**src/rtl/time_set_ctrl.sv**
```systemverilog
// Time-of-day counter with RUN/SET_H/SET_M/SET_S adjustment FSM.
// Optional `HOURLY_CHIME_EN adds a one-cycle chime on each counted hour boundary.
module time_set_ctrl #(
  parameter int CLK_HZ = 100000000
) (
  input  logic        clk,
  input  logic        rst_n,
  input  logic        mode_btn,
  input  logic        inc_btn,
  input  logic        dec_btn,
  output logic [16:0] seconds,
  output logic [1:0]  state,
  output logic        sec_pulse,
  output logic        chime
);

  localparam int PW = (CLK_HZ > 1) ? $clog2(CLK_HZ) : 1;
  localparam logic [PW-1:0] PRE_MAX = PW'(CLK_HZ - 1);

  typedef enum logic [1:0] {
    RUN   = 2'd0,
    SET_H = 2'd1,
    SET_M = 2'd2,
    SET_S = 2'd3
  } mode_t;

  mode_t         state_q, state_d;
  logic [PW-1:0] prescaler;
  logic [16:0]   seconds_q, adj_seconds;
  logic          sec_pulse_q;
  logic          tick;
  logic [4:0]    hours;
  logic [5:0]    mins, secs;

  always_ff @(posedge clk) begin
    if (!rst_n) state_q <= RUN;
    else        state_q <= state_d;
  end

  always_comb begin
    state_d = state_q;
    if (mode_btn) begin
      case (state_q)
        RUN:     state_d = SET_H;
        SET_H:   state_d = SET_M;
        SET_M:   state_d = SET_S;
        default: state_d = RUN;
      endcase
    end
  end

  always_comb begin
    state = state_q;
  end

  assign hours = 5'(seconds_q / 17'd3600);
  assign mins  = 6'((seconds_q % 17'd3600) / 17'd60);
  assign secs  = 6'(seconds_q % 17'd60);
  assign tick  = (state_q == RUN) && (prescaler == PRE_MAX);

  // Each field wraps within itself, so the other fields are untouched.
  always_comb begin
    adj_seconds = seconds_q;
    case (state_q)
      SET_H: begin
        if (inc_btn) adj_seconds = (hours == 5'd23) ? seconds_q - 17'd82800 : seconds_q + 17'd3600;
        else         adj_seconds = (hours == 5'd0)  ? seconds_q + 17'd82800 : seconds_q - 17'd3600;
      end
      SET_M: begin
        if (inc_btn) adj_seconds = (mins == 6'd59) ? seconds_q - 17'd3540 : seconds_q + 17'd60;
        else         adj_seconds = (mins == 6'd0)  ? seconds_q + 17'd3540 : seconds_q - 17'd60;
      end
      SET_S: begin
        if (inc_btn) adj_seconds = (secs == 6'd59) ? seconds_q - 17'd59 : seconds_q + 17'd1;
        else         adj_seconds = (secs == 6'd0)  ? seconds_q + 17'd59 : seconds_q - 17'd1;
      end
      default: adj_seconds = seconds_q;
    endcase
  end

  always_ff @(posedge clk) begin
    if (!rst_n) begin
      seconds_q   <= 17'd0;
      prescaler   <= '0;
      sec_pulse_q <= 1'b0;
    end else begin
      sec_pulse_q <= 1'b0;
      if (state_q == RUN) begin
        if (tick) begin
          prescaler   <= '0;
          seconds_q   <= (seconds_q == 17'd86399) ? 17'd0 : seconds_q + 17'd1;
          sec_pulse_q <= 1'b1;
        end else begin
          prescaler <= prescaler + 1'b1;
        end
      end else begin
        prescaler <= '0;
        // mode_btn wins; simultaneous inc and dec cancel out.
        if (!mode_btn && (inc_btn ^ dec_btn)) seconds_q <= adj_seconds;
      end
    end
  end

  assign seconds   = seconds_q;
  assign sec_pulse = sec_pulse_q;

`ifdef HOURLY_CHIME_EN
  logic chime_q;

  always_ff @(posedge clk) begin
    if (!rst_n) chime_q <= 1'b0;
    else        chime_q <= tick && (mins == 6'd59) && (secs == 6'd59);
  end

  assign chime = chime_q;
`else
  assign chime = 1'b0;
`endif

endmodule

```
**config.mk**
```make
export PLATFORM = ihp-sg13g2
export DESIGN_NAME = time_set_ctrl
export DESIGN_NICKNAME = d
export VERILOG_FILES = /design/src/rtl/time_set_ctrl.sv
export SDC_FILE = /design/constraint.sdc
export NUM_CORES = 1
export LEC_CHECK = 0
export BUFFER_PORTS_ARGS = -buffer_cell sg13g2_buf_4
export CORE_MARGIN = 20
export CORE_UTILIZATION = 50
export CTS_BUF_LIST = sg13g2_buf_2
export CTS_CLUSTER_SIZE = 4
export DETAILED_ROUTE_END_ITERATION = 6
export PLACE_DENSITY_LB_ADDON = 0.2
export REMOVE_ABC_BUFFERS = 1
export SETUP_SLACK_MARGIN = 0.2
export SLEW_MARGIN = 30
export SYNTH_ARGS = -nofsm -noshare
export SYNTH_HDL_FRONTEND = slang
export SYNTH_SLANG_ARGS = --single-unit
```
**constraint.sdc**
```tcl
create_clock -name clk -period 6 [get_ports clk]
set_input_delay 1.2 -clock clk [delete_from_list [all_inputs] [get_ports clk]]
set_output_delay 1.2 -clock clk [all_outputs]
set_load 0.005 [all_outputs]
```
==> metrics.csv <==
stage;metric;value;unit
status;outcome;finished clean;
detailed_routing;drc violations;0;
timing;setup TNS;0;ns
timing;fin crit period;5.46;ns
timing;final hold violations;0;
timing;RSZ-0062 raised after global routing;true;
yosys;mux contribution to synthesized area;0.0377;
flow_run;max_cap viols;0;
global_route;antenna violations before repair;0;
yosys;area fraction in compound gates after synthesis;0.241;
die;Die H;224;um
layout;Total Nets Final;1569;
clock_network;CTS tree;built;
detailed_routing;Via-to-Cell Ratio;7.21;
global_route;first-pass GRT wire length;68100;um
yosys;Syn. warnings;1;
power_and_ir_drop;Leak Pwr;0.996;uW
placed_design;DP HPWL;34300;um
clock_network;clk sinks;47;
critical_path;max incr delay on CP;0.30;ns
layout;Area Growth Syn to Fin;1.85;%
placed_design;dpl cells;1518;
yosys;Post-Synthesis Cell Area;16800;um2
die;Ports;26;
detailed_routing;via count;11300;
detailed_routing;drt pass-1 iters;5;
yosys;Yosys top cell area share;0.137;
die;tap cells;0;
critical_path;WS Path Type;reg2reg;
detailed_routing;final WL;42900;um
timing;final setup violation count;0;
critical_path;Worst path most repeated cell;buf_1;
timing;slew margin rel.;0.818;
timing;Clock Skew;0.0181;ns
global_route;GRT Total Usage;0.111;
detailed_routing;routed length per instance;27.4;um
layout;final std cells w/o fill;1563;
clock_network;H-tree Lvls;3;
yosys;largest family of logic cells by synthesized area;simple AND/OR/NAND/NOR gates;
critical_path;CP arrival;5.60;ns
critical_path;critical path peak fanout;8;
yosys;share of the yosys chip area belonging to registers;0.137;
critical_path;Critical Path Slowest Stage Cell;a21oi_1;
critical_path;CP Capture Type;flip-flop;
power_and_ir_drop;P per Cell Area;93.0;nW/um2
clock_network;CTS clk-pin slew, worst paths;0.09;ns
yosys;xor and xnor area share after synthesis;0.0620;
critical_path;Startpoint Class;flip-flop;
timing;f_max;0.183;GHz
die;Initial Utilization;0.517;
layout;n_diodes;0;
yosys;Synth Register Bits;47;
placed_design;I/O Buffers;24;
detailed_routing;drt initial violations;882;
yosys;Distinct cells, synth;39;
clock_network;number of CTS-inserted buffers;9;
clock_network;CTS max path bufs;2;
die;Die W;224;um
power_and_ir_drop;peak supply drop;1.87;mV
clock_network;Worst-Skew Late Latency;0.29;ns
timing;period utilization;0.909;
yosys;Avg Cell Area, Syn;11.4;um2
layout;share of cells above drive strength 1;0.0505;
yosys;Syn Inst Count;1478;
timing;max-fanout violation count;0;
global_route;total gr overflow;0;
yosys;leading area contributor after synthesis;dfrbpq_1;
global_route;number of global-route vias before repair;10600;
yosys;post-synthesis simple-gate area fraction;0.409;
die;Core ar.;32600;um2
die;Die ar.;50000;um2
critical_path;required time worst endpoint;6.15;ns
clock_network;root buffer cell;buf_2;
detailed_routing;ANT nets after route;0;
global_route;largest net degree at the start of global routing;9;
placed_design;gpl congestion;0.556;
layout;# fillers;2092;
yosys;synth top area cells;dfrbpq_1 (14%), o21ai_1 (6.7%), nor2_1 (6.4%);
worst_hold_path;Worst Hold Class;reg2reg;
timing;Final Slew Violations;0;
die;row count;47;
timing;Worst-Margin Slew;0.456;ns
## kinds of logic after synthesis
group	count (synthesis)
and+or+nand+nor	743
DFF	47
other	2
AOI/OAI and AO/OA	380
xor gates and xnor gates	72
muxes	35
buffers and inverters	199
## final cells by class
class	instances	area [um2]	area share
inverter	38	207	0.0121
tie	48	348	0.0203
clock buffer	9	81.6	0.00476
clock inverter	1	5.44	0.000317
multi-input combinational	1230	12600	0.736
timing repair buffer	190	1580	0.0919
sequential	47	2300	0.134
## where the power goes
part | internal, uW | switching (uW)
Combinational | 386 | 656
Clock | 30.3 | 73.6
Sequential | 435 | 13.8
Total | 852 | 744
## flip-flops by register name, indices dropped and copies added (netlist names)
name,cells
state,2
prescaler,27
sec_pulse,1
seconds,17
## cell usage after synthesis, drive strengths merged
cell,n
buf,161
nor2,153
nand2,134
o21ai,125
a21oi,113
nand3,102
nor3,67
and2,58
a21o,55
xnor2,53
a221oi,48
dfrbpq,47
nand4,46
a22oi,39
inv,38
mux2,35
nor4,32
or2,30
and3,21
nand2b,21
and4,19
or3,19
xor2,19
or4,15
nor2b,14
nand3b,12
tiehi,1
tielo,1
## cells in the final DEF (no fill, tap or decap), types with 12 or more instances in the layout
| master | instances |
|---|---|
| a21o_1 | 55 |
| a21oi_1 | 98 |
| a21oi_2 | 15 |
| a221oi_1 | 48 |
| a22oi_1 | 39 |
| and2_1 | 58 |
| and3_1 | 20 |
| and4_1 | 19 |
| buf_1 | 159 |
| buf_2 | 14 |
| buf_4 | 26 |
| dfrbpq_1 | 47 |
| inv_1 | 39 |
| mux2_1 | 35 |
| nand2_1 | 131 |
| nand2b_1 | 20 |
| nand3_1 | 102 |
| nand3b_1 | 12 |
| nand4_1 | 46 |
| nor2_1 | 149 |
| nor2b_1 | 13 |
| nor3_1 | 60 |
| nor4_1 | 25 |
| o21ai_1 | 125 |
| or2_1 | 30 |
| or3_1 | 19 |
| or4_1 | 15 |
| tiehi | 47 |
| xnor2_1 | 53 |
| xor2_1 | 19 |
## critical path, delay by kind of cell, from the launching register on
family          cells  cell delay, ns
compound gates     12            2.36
buf+inv             7            1.14
simple gates        5            0.77
mux                 3            0.44
xor+xnor            2            0.31
flops               1            0.29
## worst paths after layout
path,start,endpoint,slack (ns),depth (start not counted)
max,seconds[15],seconds[10],0.54,29
min,prescaler[0],prescaler[0],0.31,1
max reg2reg,seconds[15],seconds[10],0.54,29
min reg2reg,prescaler[0],prescaler[0],0.31,1
## timing repair
item	CTS	global route
setup buffers	0	35
hold buffers	0	0
resized for setup	0	2
endpoints found under the setup margin	0	13
## stage by stage
stage	utilization	cell area (um2)	hold WS, ns	power [uW]	setup WS [ns]
after floorplan	-	15500	0.270	1170	1.05
after global placement	0.515	16800	0.288	1440	0.602
after detailed placement	0.515	16800	0.291	1440	0.536
after CTS	0.518	16900	0.318	1550	0.499
after global routing	0.527	17200	0.347	1710	0.112
final	0.527	17200	0.310	1600	0.544
## routing by layer
metal,global-route usage,up-vias,wire length [um]
Metal4,0.00557,35,3330
Metal2,0.258,5207,19300
Metal3,0.188,611,19900
Metal5,0.000617,-,323
Metal1,-,5422,-
(Power assumes the default switching activity.)
